===== src/rtl/sbox_array.sv =====
// sbox_array: a bank of NBOX S-DES-style 4-in / OUT_W-out substitution boxes.
// The lookup tables live in registers and can be rewritten at runtime. Reset
// restores the standard S0 (even boxes) and S1 (odd boxes) contents. The
// result is registered behind a valid/ready handshake: one cycle of latency,
// one word per cycle of throughput, and it holds under backpressure.
//
// Optional build macro SBOX_PARITY_EN: each table entry stores an even-parity
// bit. The tbl_par_flip input inverts the stored parity on a write, for error
// injection. The out_err output flags any looked-up entry whose parity fails.
//
// Ports:
//   clk, rst_n    clock, asynchronous active-low reset
//   in_valid      input word valid
//   in_ready      input word accepted this cycle (!out_valid || out_ready)
//   in_data       4 bits per box; box i uses in_data[4*i+3:4*i]
//   out_valid     output register holds a result
//   out_ready     downstream accepts the result
//   out_data      OUT_W bits per box; box i at out_data[OUT_W*i +: OUT_W]
//   tbl_we        table write strobe
//   tbl_box       box index; an index >= NBOX makes the write a no-op
//   tbl_row       row of the entry to write
//   tbl_col       column of the entry to write
//   tbl_data      value written to the entry
//   tbl_par_flip  (SBOX_PARITY_EN) store inverted parity with this write
//   out_err       (SBOX_PARITY_EN) parity failure, registered with out_data
module sbox_array #(
  parameter int NBOX  = 2,
  parameter int OUT_W = 2,
  localparam int BOX_W = (NBOX > 1) ? $clog2(NBOX) : 1
) (
  input  logic                  clk,
  input  logic                  rst_n,
  input  logic                  in_valid,
  output logic                  in_ready,
  input  logic [4*NBOX-1:0]     in_data,
  output logic                  out_valid,
  input  logic                  out_ready,
  output logic [OUT_W*NBOX-1:0] out_data,
  input  logic                  tbl_we,
  input  logic [BOX_W-1:0]      tbl_box,
  input  logic [1:0]            tbl_row,
  input  logic [1:0]            tbl_col,
`ifdef SBOX_PARITY_EN
  input  logic [OUT_W-1:0]      tbl_data,
  input  logic                  tbl_par_flip,
  output logic                  out_err
`else
  input  logic [OUT_W-1:0]      tbl_data
`endif
);

`ifdef SBOX_PARITY_EN
  localparam int ENT_W = OUT_W + 1;
`else
  localparam int ENT_W = OUT_W;
`endif

  // Default tables, flattened by index {row, col}. Entry k is at bits [2k+1:2k].
  localparam logic [31:0] S0_FLAT = {2'd2, 2'd3, 2'd1, 2'd3,  2'd3, 2'd1, 2'd2, 2'd0,
                                     2'd0, 2'd1, 2'd2, 2'd3,  2'd2, 2'd3, 2'd0, 2'd1};
  localparam logic [31:0] S1_FLAT = {2'd3, 2'd0, 2'd1, 2'd2,  2'd0, 2'd1, 2'd0, 2'd3,
                                     2'd3, 2'd1, 2'd0, 2'd2,  2'd3, 2'd2, 2'd1, 2'd0};

  function automatic logic [ENT_W-1:0] default_word(input int box, input int idx);
    logic [31:0]      flat;
    logic [OUT_W-1:0] d;
    flat = (box % 2 == 0) ? S0_FLAT : S1_FLAT;
    d = '0;
    d[1:0] = flat[2*idx +: 2];
`ifdef SBOX_PARITY_EN
    return {^d, d};
`else
    return d;
`endif
  endfunction

  logic [ENT_W-1:0] tbl [NBOX][16];
  logic [ENT_W-1:0] wr_word;
  logic [3:0]       wr_idx;
  logic             wr_box_ok;

`ifdef SBOX_PARITY_EN
  // The stored bit makes the entry's parity even, unless the write injects an error.
  assign wr_word = {(^tbl_data) ^ tbl_par_flip, tbl_data};
`else
  assign wr_word = tbl_data;
`endif
  assign wr_idx    = {tbl_row, tbl_col};
  assign wr_box_ok = (32'(tbl_box) < NBOX);

  // Entries are indexed {row, col} with row = {b3,b0} and col = {b2,b1}.
  always_ff @(posedge clk or negedge rst_n) begin
    if (!rst_n) begin
      for (int b = 0; b < NBOX; b++)
        for (int e = 0; e < 16; e++)
          tbl[b][e] <= default_word(b, e);
    end else if (tbl_we && wr_box_ok) begin
      for (int b = 0; b < NBOX; b++)
        for (int e = 0; e < 16; e++)
          if (tbl_box == BOX_W'(b) && wr_idx == 4'(e))
            tbl[b][e] <= wr_word;
    end
  end

  // Lookup reads the registered table, so a same-cycle write to the same
  // entry is seen only by the next lookup.
  logic [OUT_W*NBOX-1:0] lk_data;
  logic [3:0]            nib;
  logic [ENT_W-1:0]      ent;
`ifdef SBOX_PARITY_EN
  logic                  lk_err;
`endif

  always_comb begin
    lk_data = '0;
    nib     = '0;
    ent     = '0;
`ifdef SBOX_PARITY_EN
    lk_err  = 1'b0;
`endif
    for (int i = 0; i < NBOX; i++) begin
      nib = in_data[4*i +: 4];
      ent = tbl[i][{nib[3], nib[0], nib[2], nib[1]}];
      lk_data[OUT_W*i +: OUT_W] = ent[OUT_W-1:0];
`ifdef SBOX_PARITY_EN
      lk_err = lk_err | (^ent);
`endif
    end
  end

  assign in_ready = !out_valid || out_ready;

  always_ff @(posedge clk or negedge rst_n) begin
    if (!rst_n) begin
      out_valid <= 1'b0;
      out_data  <= '0;
`ifdef SBOX_PARITY_EN
      out_err   <= 1'b0;
`endif
    end else if (in_valid && in_ready) begin
      out_valid <= 1'b1;
      out_data  <= lk_data;
`ifdef SBOX_PARITY_EN
      out_err   <= lk_err;
`endif
    end else if (out_ready) begin
      out_valid <= 1'b0;
    end
  end

endmodule


===== config.mk =====
export PLATFORM = asap7
export DESIGN_NAME = sbox_array
export DESIGN_NICKNAME = d
export VERILOG_FILES = /design/src/rtl/sbox_array.sv
export SDC_FILE = /design/constraint.sdc
export NUM_CORES = 1
export LEC_CHECK = 0
export BUFFER_PORTS_ARGS = -buffer_cell BUFx2_ASAP7_75t_R
export CORE_MARGIN = 1
export CORE_UTILIZATION = 55
export CORNER = TC
export CTS_CLUSTER_DIAMETER = 40
export DETAILED_ROUTE_END_ITERATION = 8
export PLACE_DENSITY_LB_ADDON = 0.08
export SYNTH_ARGS = -nofsm -noshare
export SYNTH_HDL_FRONTEND = slang
export SYNTH_SLANG_ARGS = --single-unit

===== constraint.sdc =====
# times in ps, capacitances in fF
create_clock -name clk -period 210 [get_ports clk]
set_clock_uncertainty 5 [all_clocks]
set_input_delay 21 -clock clk [delete_from_list [all_inputs] [get_ports clk]]
set_output_delay 21 -clock clk [all_outputs]
set_load 0.5 [all_outputs]

==> impl_metrics.xml, run 1 <==
<?xml version="1.0" encoding="UTF-8"?>
<metrics>
  <group name="clock_tree">
    <metric name="cts_buffer_depth" unit="">2</metric>
    <metric name="clock_sinks" unit="">69</metric>
    <metric name="h_tree_lvls" unit="">3</metric>
    <metric name="tritoncts.num_buffers" unit="">9</metric>
    <metric name="cts_tree" unit="">done</metric>
    <metric name="clkTransAtPathRegs" unit="ps">34</metric>
    <metric name="clockRootBuffer" unit="">BUFx2_ASAP7_75t_R</metric>
    <metric name="worst_skew_pair.late_latency" unit="ps">65</metric>
  </group>
  <group name="floorplan">
    <metric name="chipWidth" unit="um">12.1</metric>
    <metric name="core-area" unit="um2">100</metric>
    <metric name="ios" unit="">26</metric>
    <metric name="floorplan.die.height" unit="um">12.1</metric>
    <metric name="initial_cell_density_of_the_core" unit="%">55.9</metric>
    <metric name="num_rows" unit="">37</metric>
    <metric name="die_area" unit="um2">146</metric>
  </group>
  <group name="cells_and_area">
    <metric name="layout.cells.most_common_list" unit="">NAND2x1_ASAP7_75t_R (77), DFFASRHQNx1_ASAP7_75t_R (69), TIEHIx1_ASAP7_75t_R (69)</metric>
    <metric name="design.final.nets" unit="">573</metric>
    <metric name="finalInstanceArea" unit="um2">68.7</metric>
    <metric name="commonest_non_fill_non_tap_cell_in_the_layout" unit="">NAND2x1_ASAP7_75t_R</metric>
    <metric name="antenna_cells_inserted" unit="">0</metric>
    <metric name="area_overhead_vs_synth" unit="%">22.6</metric>
    <metric name="drive_gt1_share" unit="%">32.6</metric>
  </group>
  <group name="detailed_routing">
    <metric name="ant_nets" unit="">0</metric>
    <metric name="wl_m2" unit="um">435</metric>
    <metric name="drc_errors" unit="">0</metric>
    <metric name="routed-wl-m3" unit="um">544</metric>
    <metric name="route.vias.total" unit="">4165</metric>
    <metric name="drt-vias-per-instance" unit="">6.59</metric>
    <metric name="m4WireLength" unit="um">115</metric>
    <metric name="route.final.wire_length" unit="um">1120</metric>
    <metric name="avgRoutedWirePerCell" unit="um">1.77</metric>
    <metric name="drt_pre_antenna_iters" unit="">4</metric>
    <metric name="initialDrtViolationCount" unit="">113</metric>
  </group>
  <group name="worst_setup_path">
    <metric name="worstSetupStartpoint" unit="">tbl[62]</metric>
    <metric name="r2r_setup_slack" unit="ps">-22</metric>
    <metric name="path_depth" unit="">5</metric>
    <metric name="critical_path_buf_inv_count" unit="">0</metric>
    <metric name="crit_required" unit="ps">264</metric>
    <metric name="crit_path_end_kind" unit="">register</metric>
    <metric name="highest_cell_delay_on_the_worst_timing_path" unit="ps">68</metric>
    <metric name="worst_ep_arrival_time" unit="ps">286</metric>
    <metric name="rr_startpoint" unit="">tbl[62]</metric>
    <metric name="cpMaxStageDelayCell" unit="">DFFASRHQNx1_ASAP7_75t_R</metric>
    <metric name="worstSetupEndpoint" unit="">out_data[0]</metric>
    <metric name="crit_path_cell_trace" unit="">NOR2x1 -&gt; AO21x1 -&gt; AO222x2 -&gt; OR4x1 -&gt; OA211x2</metric>
    <metric name="r2r_cells" unit="">5</metric>
    <metric name="rr_endpoint" unit="">out_data[0]</metric>
    <metric name="start_kind" unit="">register</metric>
    <metric name="critical_path.top_delay_family" unit="">compound AO/OA/AOI/OAI gates</metric>
    <metric name="criticalPathCategory" unit="">register to register</metric>
    <metric name="critical_path_peak_fanout" unit="">2</metric>
  </group>
  <group name="synthesis">
    <metric name="synth_area_per_cell" unit="um2">0.137</metric>
    <metric name="synth_cell_type_count" unit="">20</metric>
    <metric name="synth-seq-cells" unit="">69</metric>
    <metric name="post_synth_inst_count" unit="">409</metric>
    <metric name="synth_warnings" unit="">1</metric>
    <metric name="synth_seq_area_share" unit="%">46.7</metric>
    <metric name="post_synth_instance_area" unit="um2">56.0</metric>
  </group>
  <group name="timing">
    <metric name="timing.final.setup_violations" unit="">5</metric>
    <metric name="grt_setup_unrepaired" unit="">yes</metric>
    <metric name="finalHoldViolations" unit="">0</metric>
    <metric name="layout_min_cycle_time" unit="ps">232</metric>
    <metric name="final.setup.worst_slack" unit="ps">-21.8</metric>
    <metric name="relSlewSlack" unit="%">77.8</metric>
    <metric name="worst_slew_pin_slew" unit="ps">71.1</metric>
    <metric name="upper_clock_frequency_limit" unit="GHz">4.31</metric>
    <metric name="post-route-period-util" unit="%">110</metric>
    <metric name="timing_max_transition_violations_final" unit="">0</metric>
  </group>
  <group name="global_route">
    <metric name="first_pass_grt_wire_length" unit="um">1860</metric>
    <metric name="track_usage" unit="%">9.87</metric>
    <metric name="grt_overflow_total" unit="">0</metric>
    <metric name="via_count_of_the_first_global_routing_pass" unit="">3875</metric>
    <metric name="grt_max_degree" unit="">22</metric>
  </group>
  <group name="pwr">
    <metric name="combinational_cell_fraction_of_total_power" unit="%">28.6</metric>
    <metric name="power.share.clock" unit="%">25.6</metric>
    <metric name="p_leak" unit="uW">0.0485</metric>
    <metric name="swShare" unit="%">30.0</metric>
    <metric name="power.internal" unit="uW">760</metric>
    <metric name="pwr-share-seq" unit="%">45.9</metric>
    <metric name="report.power.total" unit="uW">1090</metric>
    <metric name="peakVddDrop" unit="V">0.00596</metric>
    <metric name="switching_power" unit="uW">325</metric>
    <metric name="power_density" unit="nW/um2">15800</metric>
  </group>
  <group name="placement">
    <metric name="portBuffers" unit="">25</metric>
    <metric name="place.detailed.hpwl" unit="um">846</metric>
    <metric name="place_area" unit="um2">65.6</metric>
    <metric name="gp_congestion" unit="">0.548</metric>
  </group>
  <group name="run">
    <metric name="max_cap_viol_count" unit="">0</metric>
  </group>
  <group name="run_status">
    <metric name="run_status" unit="">complete, but fails checks</metric>
    <metric name="violations" unit="">setup timing</metric>
  </group>
  <group name="hold_path">
    <metric name="hold_path_class" unit="">primary input to register</metric>
  </group>
</metrics>
==> worst reg2reg max path, stage by stage, from the launching register on <==
cell	delay, ps
DFFASRHQNx1_ASAP7_75t_R	68
NOR2x1_ASAP7_75t_R	14
AO21x1_ASAP7_75t_R	25
AO222x2_ASAP7_75t_R	43
OR4x1_ASAP7_75t_R	34
OA211x2_ASAP7_75t_R	38
==> cell type report <==
| type | instances | area (um2) |
|---|---|---|
| clock inverter | 1 | 0.0875 |
| fill | 579 | 31.6 |
| clock buffer | 15 | 1.69 |
| sequential | 69 | 26.2 |
| timing repair buffer | 89 | 8.03 |
| multi-input combinational | 268 | 25.5 |
| inverter | 47 | 2.06 |
| tap | 74 | 2.16 |
| tie | 69 | 3.02 |
==> layer usage <==
layer / global-route usage [%] / vias up / part of all wire [%]
M7: 0 / - / 0
M6: 0 / 0 / 0
M5: 2.46 / 0 / 2.0
M4: 2.19 / 25 / 10
M3: 19.7 / 241 / 49
M2: 24.2 / 2305 / 39
M1: - / 1594 / -
==> how the worst min path moves through the flow <==
stage / startpoint / endpoint / slack (ps) / depth (start not counted)
6_report: tbl_col[1] / tbl[38] / 5 / 4
5_1_grt: tbl_col[1] / tbl[38] / 2 / 4
4_1_cts: tbl_row[0] / tbl[17] / 2 / 3
3_5_place_dp: rst_n / tbl[21] / 25 / 1
3_3_place_gp: rst_n / tbl[21] / 26 / 1
2_1_floorplan: rst_n / tbl[0] / -11 / 0
==> stage by stage <==
| step | setup slack (ps) | hold slack (ps) | TNS [ps] | cells | utilization, % |
|---|---|---|---|---|---|
| CTS | -22.5 | 2.40 | -102 | 628 | 68.0 |
| global placement | -30.6 | 25.8 | -98.9 | 601 | 65.4 |
| detailed placement | -32.1 | 25.3 | -109 | 601 | 65.4 |
| finish | -21.8 | 5.33 | -93.6 | 632 | 68.5 |
| floorplan | -7.51 | -10.7 | -23.8 | 477 | - |
| global route | -30.1 | 1.71 | -130 | 632 | 68.5 |
==> power by group through the flow <==
stage	sequential, uW	combinational [uW]	clock, uW
finish	498	310	278
global route	502	327	291
CTS	498	307	278
detailed placement	509	301	0
global placement	508	297	0
floorplan	503	223	0
==> cells by family after synthesis <==
family / synth area share (%)
and+or+nand+nor: 26.0
DFF: 46.7
AOI/OAI and AO/OA: 19.4
other: 0.0780
buffers and inverters: 7.86
==> synth_stat cells <==
library cell / number / area, um2
INVx1_ASAP7_75t_R: 47 / 2.06
OR2x2_ASAP7_75t_R: 1 / 0.0875
AO222x2_ASAP7_75t_R: 3 / 0.525
TIEHIx1_ASAP7_75t_R: 1 / 0.0437
OA21x2_ASAP7_75t_R: 33 / 3.37
OA211x2_ASAP7_75t_R: 27 / 3.15
BUFx6f_ASAP7_75t_R: 2 / 0.292
AND4x1_ASAP7_75t_R: 6 / 0.612
DFFASRHQNx1_ASAP7_75t_R: 69 / 26.2
BUFx12f_ASAP7_75t_R: 2 / 0.525
OR3x1_ASAP7_75t_R: 1 / 0.0875
BUFx2_ASAP7_75t_R: 15 / 1.09
AND3x1_ASAP7_75t_R: 19 / 1.66
BUFx3_ASAP7_75t_R: 5 / 0.437
OR5x1_ASAP7_75t_R: 10 / 1.17
AND2x2_ASAP7_75t_R: 12 / 1.05
AO21x1_ASAP7_75t_R: 44 / 3.85
NOR2x1_ASAP7_75t_R: 28 / 2.45
OR4x1_ASAP7_75t_R: 6 / 0.612
NAND2x1_ASAP7_75t_R: 78 / 6.82
==> registers in the layout (all words and copies together) (netlist names) <==
| name | flops |
|---|---|
| out_data | 4 |
| tbl | 64 |
| out_valid | 1 |
==> timing repair <==
action,4_1_cts,5_1_grt
endpoints found under the hold margin,87,1
resized for setup,0,4
pin swaps,6,2
hold buffers,10,1
setup buffers,1,3
endpoints found under the setup margin,5,5
No activity file was read; power rests on OpenSTA's default activity.
==> run 2: changes to the inputs <==
--- a/config.mk
+++ b/config.mk
@@ -12,6 +12,7 @@
 export CTS_CLUSTER_DIAMETER = 40
 export DETAILED_ROUTE_END_ITERATION = 8
 export PLACE_DENSITY_LB_ADDON = 0.08
+export RECOVER_POWER = 50
 export SYNTH_ARGS = -nofsm -noshare
 export SYNTH_HDL_FRONTEND = slang
 export SYNTH_SLANG_ARGS = --single-unit
==> run 2 against run 1 <==
Register-to-register slack is essentially flat; flip-flop and latch count unchanged; highest routed layer unchanged; setup slack unchanged; combinational power about the same; first-iteration DRC count unchanged; sequential power about the same; die area stayed put; clock power about the same; non-clock buffer count is the same; sequential share of layout area up 0.12 points; the run still ends with setup timing unresolved; worst hold slack did not move.
==> impl_metrics.xml, run 2 (synthesis gave the netlist of run 1 again) <==
<?xml version="1.0" encoding="UTF-8"?>
<metrics>
  <group name="run_status">
    <metric name="run_status" unit="">complete, but fails checks</metric>
    <metric name="violations" unit="">setup timing</metric>
  </group>
  <group name="floorplan">
    <metric name="ios" unit="">26</metric>
    <metric name="die_area" unit="um2">146</metric>
    <metric name="core-area" unit="um2">100</metric>
    <metric name="chipWidth" unit="um">12.1</metric>
    <metric name="initial_cell_density_of_the_core" unit="%">55.9</metric>
    <metric name="floorplan.die.height" unit="um">12.1</metric>
    <metric name="num_rows" unit="">37</metric>
  </group>
  <group name="pwr">
    <metric name="peakVddDrop" unit="V">0.00596</metric>
    <metric name="power_density" unit="nW/um2">15800</metric>
    <metric name="p_leak" unit="uW">0.0481</metric>
    <metric name="report.power.total" unit="uW">1080</metric>
  </group>
  <group name="timing">
    <metric name="timing_max_transition_violations_final" unit="">0</metric>
    <metric name="worst_slew_pin_slew" unit="ps">115</metric>
    <metric name="upper_clock_frequency_limit" unit="GHz">4.31</metric>
    <metric name="layout_min_cycle_time" unit="ps">232</metric>
    <metric name="final.setup.worst_slack" unit="ps">-21.8</metric>
    <metric name="timing.final.setup_violations" unit="">5</metric>
    <metric name="finalHoldViolations" unit="">0</metric>
    <metric name="post-route-period-util" unit="%">110</metric>
    <metric name="relSlewSlack" unit="%">64.0</metric>
    <metric name="finalHoldWorstSlack" unit="ps">5.33</metric>
    <metric name="grt_setup_unrepaired" unit="">yes</metric>
  </group>
  <group name="worst_setup_path">
    <metric name="critical_path_buf_inv_count" unit="">0</metric>
    <metric name="worst_ep_arrival_time" unit="ps">286</metric>
    <metric name="critical_path.top_delay_family" unit="">compound AO/OA/AOI/OAI gates</metric>
    <metric name="rr_startpoint" unit="">tbl[62]</metric>
    <metric name="start_kind" unit="">register</metric>
    <metric name="highest_cell_delay_on_the_worst_timing_path" unit="ps">68</metric>
    <metric name="cpMaxStageDelayCell" unit="">DFFASRHQNx1_ASAP7_75t_R</metric>
    <metric name="criticalPathCategory" unit="">register to register</metric>
    <metric name="crit_path_cell_trace" unit="">NOR2x1 -&gt; AO21x1 -&gt; AO222x2 -&gt; OR4x1 -&gt; OA211x2</metric>
    <metric name="worstSetupStartpoint" unit="">tbl[62]</metric>
    <metric name="crit_path_end_kind" unit="">register</metric>
    <metric name="critical_path_peak_fanout" unit="">2</metric>
    <metric name="crit_required" unit="ps">264</metric>
  </group>
  <group name="placement">
    <metric name="place_area" unit="um2">65.6</metric>
    <metric name="dp_cells" unit="">601</metric>
    <metric name="gp_congestion" unit="">0.548</metric>
    <metric name="place.detailed.hpwl" unit="um">846</metric>
    <metric name="portBuffers" unit="">25</metric>
    <metric name="place_ws" unit="ps">-32.1</metric>
  </group>
  <group name="cells_and_area">
    <metric name="largest_register_ff_count" unit="">64</metric>
    <metric name="layout_top_registers" unit="">tbl (64), out_data (4), out_valid (1)</metric>
    <metric name="commonest_non_fill_non_tap_cell_in_the_layout" unit="">NAND2x1_ASAP7_75t_R</metric>
    <metric name="antenna_cells_inserted" unit="">0</metric>
    <metric name="design.final.nets" unit="">573</metric>
    <metric name="layout.cells.non_filler" unit="">632</metric>
    <metric name="largest_register" unit="">tbl</metric>
    <metric name="drive_gt1_share" unit="%">32.6</metric>
    <metric name="finalInstanceArea" unit="um2">68.5</metric>
    <metric name="layout.cells.most_common_list" unit="">NAND2x1_ASAP7_75t_R (77), DFFASRHQNx1_ASAP7_75t_R (69), TIEHIx1_ASAP7_75t_R (69)</metric>
    <metric name="area_overhead_vs_synth" unit="%">22.2</metric>
  </group>
  <group name="detailed_routing">
    <metric name="wl_m2" unit="um">435</metric>
    <metric name="drt_pre_antenna_iters" unit="">4</metric>
    <metric name="routed-wl-m3" unit="um">544</metric>
    <metric name="route.vias.total" unit="">4162</metric>
    <metric name="initialDrtViolationCount" unit="">113</metric>
    <metric name="avgRoutedWirePerCell" unit="um">1.77</metric>
    <metric name="drt-vias-per-instance" unit="">6.59</metric>
    <metric name="ant_nets" unit="">0</metric>
    <metric name="m4WireLength" unit="um">115</metric>
    <metric name="drc_errors" unit="">0</metric>
    <metric name="route.final.wire_length" unit="um">1120</metric>
  </group>
  <group name="clock_tree">
    <metric name="h_tree_lvls" unit="">3</metric>
    <metric name="worst_skew_pair.late_latency" unit="ps">65</metric>
    <metric name="tritoncts.num_buffers" unit="">9</metric>
    <metric name="clkTransAtPathRegs" unit="ps">34</metric>
    <metric name="cts_buffer_depth" unit="">2</metric>
    <metric name="cts_tree" unit="">done</metric>
    <metric name="clockRootBuffer" unit="">BUFx2_ASAP7_75t_R</metric>
    <metric name="clock_sinks" unit="">69</metric>
  </group>
  <group name="global_route">
    <metric name="grt_max_degree" unit="">22</metric>
    <metric name="track_usage" unit="%">9.87</metric>
    <metric name="first_pass_grt_wire_length" unit="um">1860</metric>
    <metric name="grt_overflow_total" unit="">0</metric>
    <metric name="via_count_of_the_first_global_routing_pass" unit="">3875</metric>
  </group>
  <group name="hold_path">
    <metric name="hold_path_class" unit="">primary input to register</metric>
    <metric name="startpoint_of_the_most_critical_hold_path" unit="">tbl_col[1]</metric>
  </group>
  <group name="run">
    <metric name="max_cap_viol_count" unit="">0</metric>
  </group>
</metrics>
-- run 2: worst reg2reg max path, stage by stage, from the launching register on --
cell	delay (ps)
DFFASRHQNx1_ASAP7_75t_R	68
NOR2x1_ASAP7_75t_R	14
AO21x1_ASAP7_75t_R	25
AO222x2_ASAP7_75t_R	43
OR4x1_ASAP7_75t_R	34
OA211x2_ASAP7_75t_R	38
-- run 2: worst paths after layout --
| kind | end | slack (ps) | depth (start not counted) |
|---|---|---|---|
| setup / recovery | out_data[0] | -22 | 5 |
| hold / removal | tbl[38] | 5 | 4 |
| setup reg to reg | out_data[0] | -22 | 5 |
| hold reg to reg | tbl[31] | 63 | 2 |
| max in group asynchronous | tbl[7] | 102 | 5 |
| min in group asynchronous | tbl[48] | 15 | 5 |
-- run 2: power by group --
group	internal [uW]	leakage [uW]	switching [uW]
sequential	445	0.0128	53.3
clock	141	0.00218	137
combinational	174	0.0331	135
total	759	0.0481	325
-- run 2: metrics by stage --
step | utilization (%) | setup TNS, ps
5_1_grt | 68.3 | -130
6_report | 68.3 | -93.6
3_3_place_gp | 65.4 | -98.9
2_1_floorplan | - | -23.8
3_5_place_dp | 65.4 | -109
4_1_cts | 68.0 | -102
-- run 2: repair_timing --
| action | in CTS | in global routing |
|---|---|---|
| resized for setup | 0 | 4 |
| pin swaps | 6 | 2 |
| setup buffers | 1 | 3 |
| endpoints found under the hold margin | 87 | 1 |
| hold buffers | 10 | 1 |
| setup endpoints to repair | 5 | 5 |
-- run 2: cell type report --
type | count | area (um2)
Clock buffer | 15 | 1.69
Inverter | 47 | 2.06
Tap cell | 74 | 2.16
Timing Repair Buffer | 89 | 7.81
Fill cell | 585 | 31.9
Tie cell | 69 | 3.02
Multi-Input combinational cell | 268 | 25.5
Clock inverter | 1 | 0.0875
Sequential cell | 69 | 26.2
-- run 2: metal layers --
layer | up-vias | part of all wire (%) | track usage, %
M1 | 1594 | - | -
M2 | 2303 | 39 | 24.2
M3 | 240 | 49 | 19.7
M4 | 25 | 10 | 2.19
M5 | 0 | 2.0 | 2.46
M6 | 0 | 0 | 0
M7 | - | 0 | 0
==> run 3: changes to the inputs <==
--- a/config.mk
+++ b/config.mk
@@ -11,7 +11,7 @@
 export CORNER = TC
 export CTS_CLUSTER_DIAMETER = 40
 export DETAILED_ROUTE_END_ITERATION = 8
-export PLACE_DENSITY_LB_ADDON = 0.08
+export PLACE_DENSITY_LB_ADDON = 0.2
 export RECOVER_POWER = 50
 export SYNTH_ARGS = -nofsm -noshare
 export SYNTH_HDL_FRONTEND = slang
==> run 3 against run 2 <==
Sequential power about the same; critical endpoint is now out_data[1]; combinational power about the same; first-iteration DRC count up 3.5%; critical path type unchanged; clock-buffer cell count down 3; the run still ends with setup timing unresolved; worst hold slack better by 3.3 ps; via count down 0.36%; design area down 0.96%; non-clock buffer count down 3; flip-flop and latch count unchanged; sequential share of layout area up 0.37 points.
==> impl_metrics.xml, run 3 (synthesis gave the netlist of run 1 again) <==
<?xml version="1.0" encoding="UTF-8"?>
<metrics>
  <group name="run_status">
    <metric name="violations" unit="">setup timing</metric>
    <metric name="run_status" unit="">complete, but fails checks</metric>
  </group>
  <group name="cells_and_area">
    <metric name="commonest_non_fill_non_tap_cell_in_the_layout" unit="">NAND2x1_ASAP7_75t_R</metric>
    <metric name="largest_register" unit="">tbl</metric>
    <metric name="antenna_cells_inserted" unit="">0</metric>
    <metric name="area_overhead_vs_synth" unit="%">21.0</metric>
    <metric name="largest_register_ff_count" unit="">64</metric>
    <metric name="seq_area" unit="um2">26.2</metric>
    <metric name="layout.cells.most_common_list" unit="">NAND2x1_ASAP7_75t_R (77), DFFASRHQNx1_ASAP7_75t_R (69), TIEHIx1_ASAP7_75t_R (69)</metric>
    <metric name="fill_cells" unit="">546</metric>
    <metric name="multi_input_area" unit="um2">25.5</metric>
    <metric name="design.final.nets" unit="">570</metric>
    <metric name="postLayoutCoreUtil" unit="%">67.6</metric>
    <metric name="drive_gt1_share" unit="%">32.3</metric>
    <metric name="layout_top_registers" unit="">tbl (64), out_data (4), out_valid (1)</metric>
    <metric name="finalInstanceArea" unit="um2">67.8</metric>
  </group>
  <group name="floorplan">
    <metric name="floorplan.die.height" unit="um">12.1</metric>
    <metric name="ios" unit="">26</metric>
    <metric name="die_area" unit="um2">146</metric>
    <metric name="chipWidth" unit="um">12.1</metric>
    <metric name="initial_cell_density_of_the_core" unit="%">55.9</metric>
    <metric name="core-area" unit="um2">100</metric>
    <metric name="num_rows" unit="">37</metric>
  </group>
  <group name="worst_setup_path">
    <metric name="worstSetupStartpoint" unit="">tbl[55]</metric>
    <metric name="crit_path_end_kind" unit="">register</metric>
    <metric name="critical_path_peak_fanout" unit="">2</metric>
    <metric name="criticalPathCategory" unit="">register to register</metric>
    <metric name="rr_startpoint" unit="">tbl[55]</metric>
    <metric name="start_kind" unit="">register</metric>
    <metric name="crit_required" unit="ps">264</metric>
    <metric name="worst_ep_arrival_time" unit="ps">287</metric>
  </group>
  <group name="global_route">
    <metric name="first_pass_grt_wire_length" unit="um">1780</metric>
    <metric name="track_usage" unit="%">9.39</metric>
    <metric name="global_route.usage.m4" unit="%">1.89</metric>
    <metric name="grtUsagem3" unit="%">17.8</metric>
    <metric name="via_count_of_the_first_global_routing_pass" unit="">3751</metric>
    <metric name="grt_max_degree" unit="">70</metric>
    <metric name="use_m2" unit="%">23.8</metric>
    <metric name="globalRoute.busiestLayer" unit="">M2</metric>
    <metric name="grt_overflow_total" unit="">0</metric>
  </group>
  <group name="hold_path">
    <metric name="hold_path_class" unit="">primary input to register</metric>
    <metric name="startpoint_of_the_most_critical_hold_path" unit="">in_data[3]</metric>
  </group>
  <group name="pwr">
    <metric name="report.power.total" unit="uW">1050</metric>
    <metric name="pwr-share-seq" unit="%">47.6</metric>
    <metric name="combinational_cell_fraction_of_total_power" unit="%">29.5</metric>
    <metric name="switching_power" unit="uW">331</metric>
    <metric name="power.share.clock" unit="%">22.9</metric>
    <metric name="swShare" unit="%">31.7</metric>
    <metric name="peakVddDrop" unit="V">0.00653</metric>
    <metric name="power.internal" unit="uW">715</metric>
    <metric name="p_leak" unit="uW">0.0470</metric>
    <metric name="power_density" unit="nW/um2">15400</metric>
  </group>
  <group name="detailed_routing">
    <metric name="ant_nets" unit="">0</metric>
    <metric name="m4WireLength" unit="um">107</metric>
    <metric name="route.vias.total" unit="">4147</metric>
    <metric name="drt_pre_antenna_iters" unit="">3</metric>
    <metric name="wl_m2" unit="um">428</metric>
    <metric name="avgRoutedWirePerCell" unit="um">1.71</metric>
    <metric name="initialDrtViolationCount" unit="">117</metric>
    <metric name="drt-vias-per-instance" unit="">6.59</metric>
    <metric name="drc_errors" unit="">0</metric>
    <metric name="route.final.wire_length" unit="um">1080</metric>
    <metric name="routed-wl-m3" unit="um">518</metric>
  </group>
  <group name="timing">
    <metric name="relSlewSlack" unit="%">19.6</metric>
    <metric name="final.setup.worst_slack" unit="ps">-22.7</metric>
    <metric name="worst_slew_pin_slew" unit="ps">257</metric>
    <metric name="finalHoldViolations" unit="">0</metric>
    <metric name="layout_min_cycle_time" unit="ps">233</metric>
    <metric name="post-route-period-util" unit="%">111</metric>
    <metric name="upper_clock_frequency_limit" unit="GHz">4.30</metric>
    <metric name="timing_max_transition_violations_final" unit="">0</metric>
    <metric name="finalHoldWorstSlack" unit="ps">8.64</metric>
    <metric name="grt_setup_unrepaired" unit="">yes</metric>
    <metric name="timing.final.setup_violations" unit="">5</metric>
  </group>
  <group name="clock_tree">
    <metric name="tritoncts.num_buffers" unit="">9</metric>
    <metric name="cts_tree" unit="">done</metric>
    <metric name="cts_buffer_depth" unit="">2</metric>
    <metric name="clkTransAtPathRegs" unit="ps">37</metric>
    <metric name="h_tree_lvls" unit="">3</metric>
    <metric name="clock_sinks" unit="">69</metric>
    <metric name="clockRootBuffer" unit="">BUFx2_ASAP7_75t_R</metric>
    <metric name="worst_skew_pair.late_latency" unit="ps">65</metric>
  </group>
  <group name="run">
    <metric name="max_cap_viol_count" unit="">0</metric>
  </group>
  <group name="placement">
    <metric name="place_area" unit="um2">64.9</metric>
    <metric name="place.detailed.hpwl" unit="um">792</metric>
    <metric name="place_ws" unit="ps">-20.9</metric>
    <metric name="gp_congestion" unit="">0.544</metric>
    <metric name="portBuffers" unit="">25</metric>
  </group>
</metrics>
-- run 3: cell types whose count changed in the layout (fill, tap and decap cells not counted) --
cell,delta
BUFx10_ASAP7_75t_R,-1
BUFx6f_ASAP7_75t_R,-2
INVx4_ASAP7_75t_R,+1
BUFx2_ASAP7_75t_R,-1
INVx3_ASAP7_75t_R,+1
INVx5_ASAP7_75t_R,+1
BUFx8_ASAP7_75t_R,-2
-- run 3: final cells by class --
type / instances / share of cell area (%)
clock buffer: 12 / 1.68
clock inverter: 4 / 0.516
inverter: 47 / 3.03
multi-input combinational: 268 / 37.6
sequential: 69 / 38.6
tap: 74 / 3.18
tie: 69 / 4.45
timing repair buffer: 86 / 11.0
-- run 3: routing by layer --
metal | part of all wire (%) | vias up
M3 | 48 | 262
M2 | 40 | 2272
M1 | - | 1588
M7 | 0 | -
M6 | 0 | 0
M4 | 9.9 | 25
M5 | 2.1 | 0
-- run 3: worst paths after layout --
kind / slack (ps) / end / cells after the start
worst max-delay path: -23 / out_data[1] / 5
worst min-delay path: 9 / out_data[0] / 3
worst max register to register: -23 / out_data[1] / 5
worst min register to register: 63 / tbl[57] / 2
max in group asynchronous: 31 / tbl[27] / 5
min in group asynchronous: 48 / tbl[29] / 5
-- run 3: critical path, stage by stage, from the launching register on --
cell and delay [ps]:
DFFASRHQNx1_ASAP7_75t_R 68, NOR2x1_ASAP7_75t_R 13, AO21x1_ASAP7_75t_R 26, AO222x2_ASAP7_75t_R 41, OR4x1_ASAP7_75t_R 34, OA211x2_ASAP7_75t_R 38
-- run 3: stage by stage --
step / setup TNS (ps) / instances
4_1_cts: -97.9 / 623
2_1_floorplan: -23.8 / 477
5_1_grt: -127 / 629
3_3_place_gp: -69.0 / 595
3_5_place_dp: -82.4 / 595
6_report: -97.4 / 629
-- run 3: timing repair --
item / 4_1_cts / 5_1_grt
setup buffers: 4 / 1
pin swaps: 5 / 1
hold buffers: 8 / 5
gates resized for setup: 0 / 4
endpoints found under the setup margin: 5 / 5
endpoints found under the hold margin: 82 / 12
-- run 3: power by group through the flow --
| stage | combinational, uW | clock [uW] | sequential (uW) |
|---|---|---|---|
| 6_report | 308 | 240 | 498 |
| 5_1_grt | 325 | 255 | 502 |
| 4_1_cts | 304 | 241 | 498 |
| 3_5_place_dp | 295 | 0 | 509 |
| 3_3_place_gp | 291 | 0 | 509 |
| 2_1_floorplan | 223 | 0 | 503 |
